==> src/rtl/noc_output_arbiter.sv <==
// rtl/noc_output_arbiter.sv - round-robin wormhole output-port arbiter with a one-flit output register
module noc_output_arbiter #(
  parameter int  NUM_REQ       = 5,
  parameter int  DATA_WIDTH    = 32,
  parameter int  MAX_PKT_FLITS = 16,
  localparam int IDX_W         = (NUM_REQ > 1) ? $clog2(NUM_REQ) : 1
) (
  input  logic                          clk,
  input  logic                          rst,
  input  logic [NUM_REQ-1:0]            req_valid,
  input  logic [NUM_REQ*DATA_WIDTH-1:0] req_data,
  input  logic [NUM_REQ-1:0]            req_last,
  output logic [NUM_REQ-1:0]            req_ready,
  output logic                          out_valid,
  output logic [DATA_WIDTH-1:0]         out_data,
  output logic                          out_last,
  input  logic                          out_ready,
  output logic                          grant_valid,
  output logic [IDX_W-1:0]              grant_idx,
  output logic                          err_overlength
);

  typedef enum logic {
    IDLE,
    LOCKED
  } state_t;

  // Flit count at which a packet without a tail is forcibly terminated.
  localparam logic [7:0]       CNT_LIMIT = 8'(MAX_PKT_FLITS - 1);
  localparam logic [IDX_W-1:0] LAST_IDX  = IDX_W'(NUM_REQ - 1);

  state_t                  state;
  state_t                  state_nxt;
  logic [IDX_W-1:0]        rr_ptr;
  logic [IDX_W-1:0]        rr_after_grant;
  logic [IDX_W-1:0]        winner;
  logic                    any_req;
  logic [7:0]              flit_cnt;
  logic                    sel_valid;
  logic                    sel_last;
  logic [DATA_WIDTH-1:0]   sel_data;
  logic                    out_free;
  logic                    accept;
  logic                    overlen;
  logic                    pkt_end;

  // Round-robin search: first valid requester at or above rr_ptr, wrapping.
  always_comb begin
    logic [IDX_W-1:0] cand;
    winner  = rr_ptr;
    any_req = 1'b0;
    cand    = rr_ptr;
    for (int i = 0; i < NUM_REQ; i++) begin
      if (!any_req && req_valid[cand]) begin
        winner  = cand;
        any_req = 1'b1;
      end
      cand = (cand == LAST_IDX) ? '0 : cand + 1'b1;
    end
  end

  // Mux the locked requester's flit, valid and tail marker.
  always_comb begin
    sel_valid = 1'b0;
    sel_last  = 1'b0;
    sel_data  = '0;
    for (int k = 0; k < NUM_REQ; k++) begin
      if (grant_idx == IDX_W'(k)) begin
        sel_valid = req_valid[k];
        sel_last  = req_last[k];
        sel_data  = req_data[k*DATA_WIDTH +: DATA_WIDTH];
      end
    end
  end

  // The output register can take a flit when empty or draining this cycle.
  assign out_free       = !out_valid || out_ready;
  assign accept         = (state == LOCKED) && sel_valid && out_free;
  assign overlen        = accept && !sel_last && (flit_cnt == CNT_LIMIT);
  assign pkt_end        = accept && (sel_last || overlen);
  assign rr_after_grant = (grant_idx == LAST_IDX) ? '0 : grant_idx + 1'b1;
  assign grant_valid    = (state == LOCKED);

  // Only the locked requester sees ready; nobody is accepted while arbitrating.
  always_comb begin
    req_ready = '0;
    if (state == LOCKED) begin
      for (int k = 0; k < NUM_REQ; k++) begin
        req_ready[k] = (grant_idx == IDX_W'(k)) && out_free;
      end
    end
  end

  // State register.
  always_ff @(posedge clk) begin
    if (rst) begin
      state <= IDLE;
    end else begin
      state <= state_nxt;
    end
  end

  // Next state: lock onto a winner, release after the tail (real or forced).
  always_comb begin
    state_nxt = state;
    case (state)
      IDLE:    if (any_req) state_nxt = LOCKED;
      LOCKED:  if (pkt_end) state_nxt = IDLE;
      default: state_nxt = IDLE;
    endcase
  end

  // Grant index, round-robin pointer, packet flit counter and sticky error.
  always_ff @(posedge clk) begin
    if (rst) begin
      grant_idx      <= '0;
      rr_ptr         <= '0;
      flit_cnt       <= '0;
      err_overlength <= 1'b0;
    end else begin
      if (state == IDLE && any_req) begin
        grant_idx <= winner;
        flit_cnt  <= '0;
      end else if (accept) begin
        flit_cnt <= flit_cnt + 8'd1;
      end
      if (pkt_end) begin
        rr_ptr <= rr_after_grant;
      end
      if (overlen) begin
        err_overlength <= 1'b1;
      end
    end
  end

  // Output register: load on accept, hold while stalled, clear after a plain drain.
  always_ff @(posedge clk) begin
    if (rst) begin
      out_valid <= 1'b0;
      out_data  <= '0;
      out_last  <= 1'b0;
    end else if (accept) begin
      out_valid <= 1'b1;
      out_data  <= sel_data;
      out_last  <= sel_last || overlen;
    end else if (out_ready) begin
      out_valid <= 1'b0;
    end
  end

endmodule

==> config.mk <==
export PLATFORM = asap7
export DESIGN_NAME = noc_output_arbiter
export DESIGN_NICKNAME = d
export VERILOG_FILES = /design/src/rtl/noc_output_arbiter.sv
export SDC_FILE = /design/constraint.sdc
export NUM_CORES = 1
export LEC_CHECK = 0
export ABC_AREA = 1
export BUFFER_PORTS_ARGS = -buffer_cell BUFx3_ASAP7_75t_R
export CORE_MARGIN = 1
export CORE_UTILIZATION = 40
export CORNER = WC
export CTS_CLUSTER_SIZE = 10
export DETAILED_ROUTE_END_ITERATION = 7
export PLACE_DENSITY = 0.7
export SYNTH_ARGS = -nofsm -noshare
export SYNTH_HDL_FRONTEND = slang
export SYNTH_SLANG_ARGS = --single-unit
export TNS_END_PERCENT = 30
==> constraint.sdc <==
# times in ps, capacitances in fF
create_clock -name clk -period 650 [get_ports clk]
set_input_delay 97.5 -clock clk [delete_from_list [all_inputs] [get_ports clk]]
set_output_delay 97.5 -clock clk [all_outputs]
set_load 2 [all_outputs]
==> asap7_excerpts/config.mk <==
# Excerpt of asap7/config.mk
# The design's config.mk overrides what is set with ?=.
export DONT_USE_CELLS          = *x1p*_ASAP7* *xp*_ASAP7*
export DONT_USE_CELLS          += SDF* ICG*
export MIN_ROUTING_LAYER       ?= M2
export MIN_CLK_ROUTING_LAYER   ?= M4
export MAX_ROUTING_LAYER       ?= M7
==> asap7_excerpts/tech.lef <==
# Excerpt of asap7/lef/asap7_tech_1x_201209.lef
LAYER M2
  TYPE ROUTING ;
  DIRECTION HORIZONTAL ;
  WIDTH 0.018 ;
  PITCH 0.045 0.036 ;
END M2
LAYER M3
  TYPE ROUTING ;
  DIRECTION VERTICAL ;
  PITCH 0.036 ;
  WIDTH 0.018 ;
END M3
LAYER M4
  TYPE ROUTING ;
  DIRECTION HORIZONTAL ;
  PITCH 0.048 ;
  WIDTH 0.024 ;
END M4
LAYER M5
  TYPE ROUTING ;
  DIRECTION VERTICAL ;
  PITCH 0.048 ;
  WIDTH 0.024 ;
END M5
LAYER M6
  TYPE ROUTING ;
  DIRECTION HORIZONTAL ;
  PITCH 0.064 ;
  WIDTH 0.032 ;
END M6
LAYER M7
  TYPE ROUTING ;
  DIRECTION VERTICAL ;
  PITCH 0.064 ;
  WIDTH 0.032 ;
  TYPE ROUTING ;
  DIRECTION VERTICAL ;
END M7
# Excerpt of asap7/lef/asap7sc7p5t_28_R_1x_220121a.lef
SITE asap7sc7p5t
  CLASS CORE ;
  SIZE 0.054 BY 0.270 ;
END asap7sc7p5t
==> asap7_excerpts/setRC.tcl <==
# Excerpt of asap7/setRC.tcl
# kohm/um and fF/um, for estimates until the routed wires are extracted.
set_layer_rc -layer M2 -resistance 4.62311E-02 -capacitance 1.84542E-01
set_layer_rc -layer M3 -resistance 3.63251E-02 -capacitance 1.53955E-01
set_layer_rc -layer M4 -resistance 2.03083E-02 -capacitance 1.89434E-01
set_layer_rc -layer M5 -resistance 1.93005E-02 -capacitance 1.71593E-01
set_layer_rc -layer M6 -resistance 1.18619E-02 -capacitance 1.76146E-01
set_layer_rc -layer M7 -resistance 1.25311E-02 -capacitance 1.47030E-01
set_wire_rc -signal -resistance 3.23151E-02 -capacitance 1.73323E-01
set_wire_rc -clock -resistance 5.13971E-02 -capacitance 1.44549E-01
==> asap7_excerpts/cells.lib <==
/* Excerpt of the cell library that the flow read, with its values unchanged. Cells: for some kinds
   of gate, the type with the most total area after synthesis (run 1). Some cells of the worst setup
   path after synthesis (run 1) are included. Some of that path's arcs have their delay table, with
   only the index points near the path's slews and loads. Where several tables fit an arc's edges,
   the slowest sets its delay; tables that set no delay on this path are left out. The other tables
   are samples, cut to their first index points. All files have the units and conditions of the
   first. Everything else is left out. */
/* asap7/lib/NLDM/asap7sc7p5t_AO_RVT_SS_nldm_211120.lib.gz */
library (asap7sc7p5t_AO_RVT_SS_nldm_211120) {
  delay_model : table_lookup;
  capacitive_load_unit (1,ff);
  leakage_power_unit : "1pW";
  time_unit : "1ps";
  voltage_unit : "1V";
  nom_temperature : 100;
  nom_voltage : 0.63;
  operating_conditions (PVT_0P63V_100C) {
    process : 1;
    temperature : 100;
    voltage : 0.63;
  }
  lu_table_template (delay_template_7x7_x1) {
    variable_1 : input_net_transition;
    variable_2 : total_output_net_capacitance;
  }
  cell (AO221x1_ASAP7_75t_R) {
    area : 0.1458;
    leakage_power () {
      value : 1552.65;
    }
    pin (Y) {
      direction : output;
      function : "(A1 * A2) + (B1 * B2) + (C)";
      max_capacitance : 46.08;
    }
    pin (A1) {
      direction : input;
      capacitance : 0.437155;
    }
    pin (A2) {
      direction : input;
      capacitance : 0.404668;
    }
    pin (B1) {
      direction : input;
      capacitance : 0.483656;
    }
    pin (B2) {
      direction : input;
      capacitance : 0.451061;
    }
    pin (C) {
      direction : input;
      capacitance : 0.447895;
    }
  }
  cell (AOI21x1_ASAP7_75t_R) {
    area : 0.11664;
    pin (Y) {
      direction : output;
      function : "(!A1 * !B) + (!A2 * !B)";
      max_capacitance : 23.04;
      timing () {
        related_pin : "B";
        timing_sense : negative_unate;
        timing_type : combinational;
        when : "(A1 * !A2)";
        cell_rise (delay_template_7x7_x1) {
          index_1 ("20, 40");
          index_2 ("0.72, 1.44, 2.88");
          values ( \
            "19.4792, 24.1901, 33.5064", \
            "24.5949, 30.3571, 39.7861" \
          );
        }
      }
    }
    pin (A1) {
      direction : input;
      capacitance : 1.02945;
    }
    pin (A2) {
      direction : input;
      capacitance : 0.885352;
    }
    pin (B) {
      direction : input;
      capacitance : 1.06635;
    }
  }
}
/* asap7/lib/NLDM/asap7sc7p5t_INVBUF_RVT_SS_nldm_220122.lib.gz */
library (asap7sc7p5t_INVBUF_RVT_SS_nldm_211120) {
  lu_table_template (delay_template_7x7_x1) {
    variable_1 : input_net_transition;
    variable_2 : total_output_net_capacitance;
  }
  cell (BUFx4f_ASAP7_75t_R) {
    area : 0.11664;
    pin (Y) {
      direction : output;
      function : "A";
      max_capacitance : 184.32;
      timing () {
        related_pin : "A";
        timing_sense : positive_unate;
        timing_type : combinational;
        cell_rise (delay_template_7x7_x1) {
          index_1 ("20, 40, 80");
          index_2 ("5.76, 11.52, 23.04");
          values ( \
            "34.0013, 43.5841, 62.3185", \
            "40.6857, 50.2583, 69.0199", \
            "50.3963, 60.1132, 78.9645" \
          );
        }
      }
    }
    pin (A) {
      direction : input;
      capacitance : 0.948612;
    }
  }
  cell (INVx1_ASAP7_75t_R) {
    area : 0.04374;
    pin (Y) {
      direction : output;
      function : "!A";
      max_capacitance : 46.08;
      timing () {
        related_pin : "A";
        timing_sense : negative_unate;
        timing_type : combinational;
        cell_fall (delay_template_7x7_x1) {
          index_1 ("10, 20, 40, 80");
          index_2 ("0.72, 1.44, 2.88, 5.76");
          values ( \
            "10.0385, 13.475, 20.5114, 34.4091", \
            "13.3213, 17.2632, 24.2587, 38.2193", \
            "17.9629, 23.5335, 31.9242, 45.8725", \
            "24.2246, 32.2549, 44.0278, 61.344" \
          );
        }
      }
    }
    pin (A) {
      direction : input;
      capacitance : 0.578766;
    }
  }
}
/* asap7/lib/NLDM/asap7sc7p5t_OA_RVT_SS_nldm_211120.lib.gz */
library (asap7sc7p5t_OA_RVT_SS_nldm_211120) {
  lu_table_template (delay_template_7x7_x1) {
    variable_1 : input_net_transition;
    variable_2 : total_output_net_capacitance;
  }
  cell (OA21x2_ASAP7_75t_R) {
    area : 0.10206;
    leakage_power () {
      value : 2495.68;
    }
    pin (Y) {
      direction : output;
      function : "(A1 * B) + (A2 * B)";
      max_capacitance : 92.16;
    }
    pin (A1) {
      direction : input;
      capacitance : 0.513005;
    }
    pin (A2) {
      direction : input;
      capacitance : 0.542924;
    }
    pin (B) {
      direction : input;
      capacitance : 0.531608;
    }
  }
  cell (OAI21x1_ASAP7_75t_R) {
    area : 0.11664;
    pin (Y) {
      direction : output;
      function : "(!A1 * !A2) + (!B)";
      max_capacitance : 46.08;
      timing () {
        related_pin : "B";
        timing_sense : negative_unate;
        timing_type : combinational;
        when : "(!A1 * A2)";
        cell_fall (delay_template_7x7_x1) {
          index_1 ("10, 20, 40");
          index_2 ("0.72, 1.44");
          values ( \
            "12.956, 16.2643", \
            "16.2831, 19.6217", \
            "21.2404, 25.5968" \
          );
        }
      }
    }
    pin (A1) {
      direction : input;
      capacitance : 1.02824;
    }
    pin (A2) {
      direction : input;
      capacitance : 0.874367;
    }
    pin (B) {
      direction : input;
      capacitance : 1.16756;
    }
  }
}
/* asap7/lib/NLDM/asap7sc7p5t_SEQ_RVT_SS_nldm_220123.lib */
library (asap7sc7p5t_SEQ_RVT_SS_nldm_220123) {
  lu_table_template (delay_template_7x7) {
    variable_1 : input_net_transition;
    variable_2 : total_output_net_capacitance;
  }
  power_lut_template (passive_power_template_7x1) {
    variable_1 : input_transition_time;
  }
  cell (DFFHQNx1_ASAP7_75t_R) {
    area : 0.2916;
    leakage_power () {
      value : 3148.24;
    }
    pin (QN) {
      direction : output;
      function : "IQN";
      max_capacitance : 46.08;
      timing () {
        related_pin : "CLK";
        timing_sense : non_unate;
        timing_type : rising_edge;
        cell_rise (delay_template_7x7) {
          index_1 ("5, 10");
          index_2 ("1.44, 2.88");
          values ( \
            "76.5347, 89.0468", \
            "78.3365, 90.8545" \
          );
        }
      }
    }
    pin (CLK) {
      direction : input;
      capacitance : 0.446638;
      internal_power () {
        when : "(!D * !QN)";
        fall_power (passive_power_template_7x1) {
          index_1 ("5, 10, 20");
          values ( \
            "0.451302, 0.449199, 0.445102" \
          );
        }
      }
    }
    pin (D) {
      direction : input;
      capacitance : 0.524726;
    }
    ff (IQN,IQNN) {
      clocked_on : "CLK";
      next_state : "!D";
    }
  }
}
/* asap7/lib/NLDM/asap7sc7p5t_SIMPLE_RVT_SS_nldm_211120.lib.gz */
library (asap7sc7p5t_SIMPLE_RVT_SS_nldm_211120) {
  lu_table_template (delay_template_7x7_x1) {
    variable_1 : input_net_transition;
    variable_2 : total_output_net_capacitance;
  }
  cell (NAND2x1_ASAP7_75t_R) {
    area : 0.08748;
    pin (Y) {
      direction : output;
      function : "(!A) + (!B)";
      max_capacitance : 46.08;
      timing () {
        related_pin : "B";
        timing_sense : negative_unate;
        timing_type : combinational;
        cell_fall (delay_template_7x7_x1) {
          index_1 ("20, 40, 80");
          index_2 ("0.72, 1.44");
          values ( \
            "13.6523, 17.3212", \
            "17.6222, 22.6604", \
            "22.5577, 29.4689" \
          );
        }
      }
    }
    pin (A) {
      direction : input;
      capacitance : 0.924899;
    }
    pin (B) {
      direction : input;
      capacitance : 0.924444;
    }
  }
  cell (NOR2x1_ASAP7_75t_R) {
    area : 0.08748;
    leakage_power () {
      value : 1352.53;
    }
    pin (Y) {
      direction : output;
      function : "(!A * !B)";
      max_capacitance : 46.08;
    }
    pin (A) {
      direction : input;
      capacitance : 0.940205;
    }
    pin (B) {
      direction : input;
      capacitance : 0.955654;
    }
  }
  cell (NOR2x2_ASAP7_75t_R) {
    area : 0.1458;
    pin (Y) {
      direction : output;
      function : "(!A * !B)";
      max_capacitance : 92.16;
      timing () {
        related_pin : "A";
        timing_sense : negative_unate;
        timing_type : combinational;
        cell_fall (delay_template_7x7_x1) {
          index_1 ("20, 40, 80");
          index_2 ("1.44, 2.88, 5.76, 11.52");
          values ( \
            "17.3394, 21.0261, 28.1682, 42.2903", \
            "23.4837, 28.217, 35.8655, 49.7861", \
            "32.3433, 38.6908, 49.063, 65.4783" \
          );
        }
      }
    }
    pin (A) {
      direction : input;
      capacitance : 1.81013;
    }
    pin (B) {
      direction : input;
      capacitance : 1.92722;
    }
  }
}
### Word level (Yosys, flattened, before mapping)

Index checks and enable logic that the tools add are counted.

| cells by class | value |
|---|---|
| add/subtract/negate cells | 6 |
| $lt $le $gt $ge | 5 |
| equality and inequality tests | 9 |
| mux-type cells | 45 |
| bitwise operators | 1 |
| reductions and logical operators | 26 |

Operators by type and width:

| kind | count |
|---|---|
| 2-to-1 mux 32 bit | 5 |
| 2-to-1 mux 3 bit | 9 |
| 2-to-1 mux 1 bit | 24 |
| < comparator 3 x 4 -> 1 bit (second input constant) | 5 |
| adder 3 x 1 -> 3 bit (second input constant) | 5 |
| binary-select mux 1 bit (select 3 bit) | 5 |
| equality test 3 bit (second input constant) | 5 |
| logical AND 1 bit | 15 |
| adder 8 x 1 -> 8 bit (second input constant) | 1 |
| equality test 8 x 4 -> 1 bit (second input constant) | 1 |
| equality test 3 x 2 -> 1 bit (second input constant) | 2 |
| logical NOT 1 bit | 6 |
| 2-to-1 mux 5 bit | 1 |
| equality test 3 x 1 -> 1 bit (second input constant) | 1 |
| logical NOT 3 bit | 1 |
| logical OR 1 bit | 2 |
| case mux 1 bit (2 select lines) | 1 |
| nonzero test 2 bit | 1 |
| OR reduction 2 bit | 1 |
| inverter 1 bit | 1 |

| word-level totals | value |
|---|---|
| register bits | 50 |
| input bits | 173 |
| output and inout port bits | 44 |
| logic and storage cells | 100 |

### Longest topological paths before layout

Gate-level depths: netlist (run 1).

| logic depth | value |
|---|---|
| word-level depth | 17 |
| gate-level depth with buffers | 14 |
| gate-level depth less buffers | 13 |

### Worst setup path before layout (run 1)

No wires, ideal clock.

| path | value |
|---|---|
| kind | register -> register |
| from | reg rr_ptr[1] |
| to | reg grant_idx[0] |
| library setup time | 30.0 ps |
| arrival time | 501.8 ps |
| required time | 620.0 ps |
| slack | 118.2 ps |
| stages on the path, launching flop included | 14 |
| buffers on the path | 1 |
| clock period less this slack | 531.8 ps |
| cells stage by stage | DFFHQNx1 -> BUFx4f -> NOR2x2 -> NAND2x2 -> INVx1 -> AOI21x1 -> OAI21x1 -> OAI21x1 -> NOR2x2 -> NAND2x1 -> OAI21x1 -> NOR2x1 -> NAND2x1 -> OAI21x1 |

| between the ends | value |
|---|---|
| word-level cells in the longest chain between the ends | 16 |
| elaborated cells on any way between the ends | 40 |
| those cells by class | 4 x add/sub; 4 x eq/ne; 23 x mux; 9 x reduce/logical |

RTL lines:

| element | RTL line | source |
|---|---|---|
| start: declaration | 34 | `logic [IDX_W-1:0] rr_ptr;` |
| start signal: assignment | 128 | `rr_ptr <= rr_after_grant;` |
| parallel branches: the longest is 16 deep, another holds adder 3 x 1 -> 3 bit | -- |  |
| end signal: assignment | 122 | `grant_idx <= winner;` |
| end: declaration | 19 | `output logic [IDX_W-1:0] grant_idx,` |

Several ways; the timed one is not identified. The select of a mux whose other input is x is not followed.
A chain may end at the register's enable or synchronous reset.

### Final worst setup path (run 1)

| path | value |
|---|---|
| from | reg rr_ptr[0] |
| to | reg grant_idx[1] |

Same word-level chain as after synthesis.

### Cells and area after synthesis (run 1), for the excerpt's cell types

Cells by type:

| library cell | count | total area (µm²) |
|---|---|---|
| DFFHQNx1 | 50 | 14.580 |
| OA21x2 | 68 | 6.940 |
| AO221x1 | 47 | 6.853 |
| NOR2x1 | 43 | 3.762 |
| INVx1 | 71 | 3.106 |
| AOI21x1 | 22 | 2.566 |
| OAI21x1 | 21 | 2.449 |
| NAND2x1 | 22 | 1.925 |
| BUFx4f | 3 | 0.350 |
| NOR2x2 | 2 | 0.292 |
| other types (19) | 166 | 16.446 |
| total | 515 | 59.268 |

### Slew, load and delay along the worst setup path after synthesis (run 1)

No wires, ideal clock.

| launch | value |
|---|---|
| kind | register -> register |
| launch clock arrival | 0.0 ps |

Arc by arc:

| library cell | arc | edge in and out | input slew (ps) | load (fF) | arc delay (ps) |
|---|---|---|---|---|---|
| DFFHQNx1 | CLK to QN | rise to rise | 0.0 | 2.39 | 83.0 |
| BUFx4f | A to Y | rise to rise | 52.1 | 8.91 | 48.9 |
| NOR2x2 | A to Y | rise to fall | 38.1 | 2.79 | 27.3 |
| NAND2x2 | B to Y | fall to rise | 27.1 | 2.52 | 23.7 |
| INVx1 | A to Y | rise to fall | 31.2 | 1.99 | 23.8 |
| AOI21x1 | B to Y | fall to rise | 26.7 | 1.75 | 28.2 |
| OAI21x1 | B to Y | rise to fall | 38.9 | 0.87 | 21.9 |
| OAI21x1 | A2 to Y | fall to rise | 23.0 | 3.13 | 35.1 |
| NOR2x2 | A to Y | rise to fall | 56.2 | 5.87 | 41.5 |
| NAND2x1 | B to Y | fall to rise | 45.1 | 1.45 | 30.8 |
| OAI21x1 | A2 to Y | rise to fall | 34.9 | 6.98 | 46.5 |
| NOR2x1 | B to Y | fall to rise | 79.3 | 3.30 | 50.3 |
| NAND2x1 | B to Y | rise to fall | 67.2 | 0.87 | 22.3 |
| OAI21x1 | A2 to Y | fall to rise | 25.5 | 0.52 | 18.7 |

| at the end point | value |
|---|---|
| arrival time | 501.8 ps |
| required time | 620.0 ps |
| slack | 118.2 ps |

==> metrics.txt, run 1 <==
synth unique cells 29; wire length per cell 2.330 um; Final min period 621.7 ps; filler instances 763; syn nets 688; final setup vio count 0; grt total ovfl 0; Setup Skew 5.938 ps; placed cell count 799; DR WL M3 853 um; hold-fix buffers at CTS 0; CP max stage delay 147 ps; largest net degree at the start of global routing 39; Fmax about 1600 MHz; status finished, final reports clean; first-pass GRT wire length 2810 um; Sequential Area 14.59 um^2; synthesized cell area approximately 59 um^2; Worst Path Arrival between 600 and 700 ps; crit start category register; routed wire length 1880 um; GRT Total Usage 11.14%; final hold vios 0; CP required 713 ps; DRC Markers 0; Starting Density 41.24%; dominant cell by count in the synthesized netlist INVx1; nets roughly 900; ANT cells 0; YS warnings 1; share of cells above drive strength 1 48.96%; number of I/O port buffers 216; H-tree lvl count 2; Worst-Skew Late Latency 84 ps; Detailed Route Iter0 Violations around 280; top post-synthesis cells by count INVx1, OA21x2, DFFHQNx1; die area 200.8 um^2; setup TNS 0 ps; Yosys top cell area share 24.60%; Lkg Pwr 1096 nW; gpl congestion between 0.6 and 0.7; Post-Synthesis Cells 515; top fanout value on the critical path 8; Die Y-Extent 14.17 um; Final Power around 570 uW; unrepaired setup endpoints after global routing false; Max Slew Vio Count 0; vias in the first global route 5592; #FFs+latches synth 50; Die W approximately 14 um; sequential share of the synthesized area 24.60%; IO Count 217; Tightest Hold Check Type input port to register; cts bufs inserted 5; max_cap viols 0; P&R area growth vs syn 35.67%; M4 wire len 280 um; crit path max-delay cell type DFFHQNx1; core box area 143.7 um^2; Via density 7.234; M2 Wirelength 589 um; largest cells by area after synthesis DFFHQNx1, OA21x2, AO221x1, NOR2x1, AND3x1; clk sink count 50; drt first pass iters 4; Min Hold Slack 38.27 ps; Multi-input gate area 38.46 um^2; Top FF cell, synth DFFHQNx1; site row count 44; crit-path cells BUFx2 -> AND2x2 -> OAI21x1 -> NAND2x1 -> AOI21x1 -> NAND3x1 -> NOR2x2 -> NAND2x1 -> OAI21x1 -> NOR2x1 -> NAND2x1 -> OAI21x1; Routed Antenna Nets 0; Slew headroom between 20% and 30%; Clock Pin Slew Worst Setup and Hold Paths 41 ps; Slew @ Worst Pin 228.2 ps; routed vias between 5000 and 6000; Async S/R FF share, synth 0%; HPWL Detailed 1491 um; pwr/cell area between 7000 and 8000 nW/um^2; largest area contributor in the netlist DFFHQNx1; Max VDD drop 2090 uV; CTS max path bufs 2; Root Driver BUFx4; worst setup path category register to register; Critical Path End Type register; average size of a mapped cell 0.1151 um^2; final period utilization 95.64%; TritonCTS clock tree done; final non-filler cell total 807; final core occ between 50% and 60%
repair_timing:
item / in CTS / in global routing
resized for setup: 0 / 1
setup buffers: 0 / 0
setup endpoints to repair: 0 / 1
power breakdown:
part / switching, mW / internal [mW]
Sequential: 0.0131 / 0.120
Combinational: 0.200 / 0.185
Clock: 0.0229 / 0.0302
Total: 0.236 / 0.334
cell usage in the layout (no fill, tap or decap), drive strengths merged:
master  count
NAND2      24
AO21       12
AND2       24
AND4        1
OA21       68
AND3       38
OR5         1
AO22        1
NAND3      11
XOR2        6
AO32       19
MAJ         2
BUF       242
AO221      47
OAI21      21
DFFHQN     50
NOR2       45
NOR3        2
AOI21      22
AOI211      1
OR3         8
INV        73
XNOR2       1
final timing paths:
kind | start | to | slack, ps | cells after the start
setup / recovery | rr_ptr[0]$_SDFFE_PP0P_ | grant_idx[1]$_SDFFE_PP0P_ | 28 | 12
hold / removal | rst | rr_ptr[0]$_SDFFE_PP0P_ | 38 | 2
setup reg to reg | rr_ptr[0]$_SDFFE_PP0P_ | grant_idx[1]$_SDFFE_PP0P_ | 28 | 12
hold reg to reg | out_data[11]$_SDFFE_PP0P_ | out_data[11]$_SDFFE_PP0P_ | 100 | 2
logic make-up after synthesis:
kind of cell / count (synthesis) / synth area share, %
buffers and inverters: 111 / 10.50
xor gates and xnor gates: 7 / 1.894
DFF: 50 / 24.60
and+or+nand+nor: 154 / 24.80
AOI/OAI and AO/OA: 191 / 37.76
adders and majority gates: 2 / 0.4428
area by class of cell:
class / count / area share [%]
multi-input combinational: 354 / 47.83
inverter: 73 / 4.080
timing repair buffer: 234 / 25.17
tap: 88 / 3.191
clock buffer: 8 / 1.578
sequential: 50 / 18.15
routing by layer:
layer / global-route usage, % / up-vias / part of all wire [%]
M1: - / 2230 / -
M2: 23.91 / 2886 / 31
M3: 22.14 / 567 / 45
M4: 2.941 / 153 / 15
M5: 5.275 / 2 / 8.2
M6: 0 / 0 / 0.053
M7: 0 / - / 0
metrics by stage:
stage          area, um^2  setup slack [ps]
2_1_floorplan       59.27             118.2
3_3_place_gp        79.13             52.80
3_5_place_dp        79.13             38.45
4_1_cts             80.39             11.72
5_1_grt             80.41             3.081
6_report            80.41             28.32
worst max-delay path, delay by kind of cell, from the launching register on:
family | cells | cell delay, ps
compound gates | 4 | 110
buf+inv | 1 | 76
flops | 1 | 147
simple gates | 7 | 265
registers in the layout, summed over array words and instances, names as in the netlist:
name            count
out_data           32
flit_cnt            8
grant_idx           3
rr_ptr              3
err_overlength      1
grant_valid         1
out_last            1
out_valid           1
Note: power is estimated with default switching activity, not from simulation.
==> inputs of run 2 (changes only) <==
==> constraint.sdc (replaced) <==
# times in ps, capacitances in fF
create_clock -name clk -period 650 [get_ports clk]
set_input_delay 0 -clock clk [delete_from_list [all_inputs] [get_ports clk]]
set_output_delay 0 -clock clk [all_outputs]
set_load 2 [all_outputs]
==> run 2 against run 1 <==
Net effect: final cell count up 7.6%; maximum frequency grew 0.29%; hold slack worse by 31 ps; count of clock-buffer cells in the layout down 1; global-route usage rose by 0.48 points; combinational power increased by 9.6%; register-to-register slack improved by 2 ps; utilization is 2.7 points higher; critical path type unchanged.
==> metrics.txt, run 2 (synthesized netlist as in run 1, its figures left out) <==
cts bufs inserted 5 (unchanged); top fanout value on the critical path 8 (unchanged); fin worst setup slack 30.10 ps (was 28.32 ps); unrepaired setup endpoints after global routing false (unchanged); crit path max-delay cell type DFFHQNx1 (unchanged); TritonCTS clock tree done (unchanged); CP required 712 ps (was 713 ps); final period utilization 95.37% (was 95.64%); first-pass GRT wire length 2933 um (was 2810 um); core box area 143.7 um^2 (unchanged); Via density 7.305 (was 7.234); Max Slew Vio Count 0 (unchanged); pwr/cell area 7003 nW/um^2 (was 7112 nW/um^2); setup TNS 0 ps (unchanged); max_cap viols 0 (unchanged); Worst Path Arrival 682 ps (was 684 ps); delay-heaviest family, CP simple AND/OR/NAND/NOR gates (unchanged); Root Driver BUFx4 (unchanged); Worst-Skew Late Latency 83 ps (was 84 ps); HPWL Detailed 1495 um (was 1491 um); hold-fix buffers at CTS 64 (was 0); Largest regs out_data x32, flit_cnt x8 (unchanged); switching share of power 41.40% (was 41.33%); Detailed Route Iter0 Violations 204 (was 282); worst setup path category register to register (unchanged); Routed Antenna Nets 0 (unchanged); Lkg Pwr 1142 nW (was 1096 nW); status finished, final reports clean (unchanged); Place WS 39.22 ps (was 38.45 ps); Reg power frac 22.5% (was 23.2%); post_cts resized 0 (unchanged); Pint 344.8 uW (was 334.4 uW); CP max stage delay 140 ps (was 147 ps); Slew headroom 26.25% (was 28.68%); site row count 44 (unchanged); wire length per cell 2.263 um (was 2.330 um); filler instances 793 (was 763); CTS max path bufs 2 (unchanged); commonest non-fill, non-tap cell in the layout BUFx3 (unchanged); Max VDD drop 1980 uV (was 2090 uV); most frequent CP cell OAI21x1; routed vias 6341 (was 5838); grt total ovfl 0 (unchanged); Tightest Hold Check Type input port to register (unchanged); die area 200.8 um^2 (unchanged); clk sink count 50 (unchanged); number of I/O port buffers 216 (unchanged); IO Count 217 (unchanged); Starting Density 41.24% (unchanged); final setup vio count 0 (unchanged); drt first pass iters 4 (unchanged); Worst Path Buf+Inv 2 (was 1); Clock Pin Slew Worst Setup and Hold Paths 41 ps (about the same); crit-path cells INVx4 -> NOR2x2 -> NAND2x2 -> INVx1 -> AOI21x1 -> OAI21x1 -> OAI21x1 -> NOR2x2 -> NAND2x1 -> OAI21x1 -> NOR2x1 -> NAND2x1 -> OAI21x1 (was BUFx2 -> AND2x2 -> OAI21x1 -> NAND2x1 -> AOI21x1 -> NAND3x1 -> NOR2x2 -> NAND2x1 -> OAI21x1 -> NOR2x1 -> NAND2x1 -> OAI21x1); most frequent cells in the layout BUFx3, BUFx2, INVx1, OA21x2, DFFHQNx1 (was BUFx3, INVx1, OA21x2, DFFHQNx1, AO221x1); vias in the first global route 5922 (was 5592); Setup Skew 6.209 ps (was 5.938 ps); ANT cells 0 (unchanged); gpl congestion 0.6099 (was 0.6105); Clk network pwr share 5.8% (was 9.3%); Largest register FFs 32 (unchanged); Net Switching 244.4 uW (was 236.4 uW); Biggest register out_data (unchanged); Die Y-Extent 14.17 um (unchanged); Fmax 1613 MHz (was 1609 MHz); largest net degree at the start of global routing 39 (unchanged); Final min period 619.9 ps (was 621.7 ps); DRC Markers 0 (unchanged); crit start category register (unchanged); H-tree lvl count 2 (unchanged); final hold vios 0 (unchanged); P&R area growth vs syn 42.24% (was 35.67%); share of cells above drive strength 1 52.95% (was 48.96%); Slew @ Worst Pin 236.0 ps (was 228.2 ps); number of post-CTS setup repair buffers 0 (unchanged); Logic pwr share 71.7% (was 67.5%); GRT Total Usage 11.62% (was 11.14%); nets 953 (was 891); Die W 14.17 um (unchanged); routed wire length 1964 um (was 1880 um); Critical Path End Type register (unchanged)
-- run 2: changes by cell type in the layout (fill, tap and decap cells not counted) --
| cell | change |
|---|---|
| BUFx2 | +65 |
| BUFx10 | -1 |
| BUFx24 | -1 |
| BUFx3 | -1 |
| BUFx4f | -1 |
-- run 2: worst paths after layout --
| path | start | endpoint | slack (ps) | cells past startpoint |
|---|---|---|---|---|
| setup / recovery | rr_ptr[0]$_SDFFE_PP0P_ | grant_idx[1]$_SDFFE_PP0P_ | 30 | 13 |
| hold / removal | out_ready | out_valid$_SDFFE_PP0P_ | 8 | 5 |
| setup reg to reg | rr_ptr[0]$_SDFFE_PP0P_ | grant_idx[1]$_SDFFE_PP0P_ | 30 | 13 |
| hold reg to reg | out_data[23]$_SDFFE_PP0P_ | out_data[23]$_SDFFE_PP0P_ | 101 | 2 |
-- run 2: power by group through the flow --
stage	Sequential [mW]	Clock (mW)	Combinational, mW
2_1_floorplan	0.133	0	0.298
3_5_place_dp	0.137	0	0.384
4_1_cts	0.133	0.0348	0.422
3_3_place_gp	0.137	0	0.383
5_1_grt	0.134	0.0367	0.441
6_report	0.133	0.0343	0.423
-- run 2: tightest hold or removal path, stage by stage --
cell	delay, ps
BUFx2	20
BUFx3	22
BUFx2	23
NOR2x1	14
OA21x2	36
-- run 2: metal layers --
metal,vias up,global-route usage [%],wire [um],part of all wire [%]
M1,2354,-,-,-
M2,3186,24.17,634,32
M3,632,24.07,908,46
M4,169,3.041,261,13
M5,0,5.086,159,8.1
M6,0,0,0,0
M7,-,0,0,0
-- run 2: cell type report --
class	count	area, um^2	share of cell area [%]
clock buffer	7	0.6561	0.7783
inverter	73	3.281	3.891
multi-input combinational	354	38.46	45.62
sequential	50	14.59	17.31
tap	88	2.566	3.044
timing repair buffer	296	24.74	29.35
-- run 2: metrics by stage --
stage	power (mW)	utilization [%]	hold slack, ps	area (um^2)	cells
global placement	0.5192	54.96	35.78	78.98	797
global route	0.6123	58.66	5.536	84.30	868
detailed placement	0.5211	54.96	34.61	78.98	797
finish	0.5904	58.66	7.514	84.30	868
floorplan	0.4312	-	12.03	59.27	515
CTS	0.5900	58.66	6.238	84.30	868
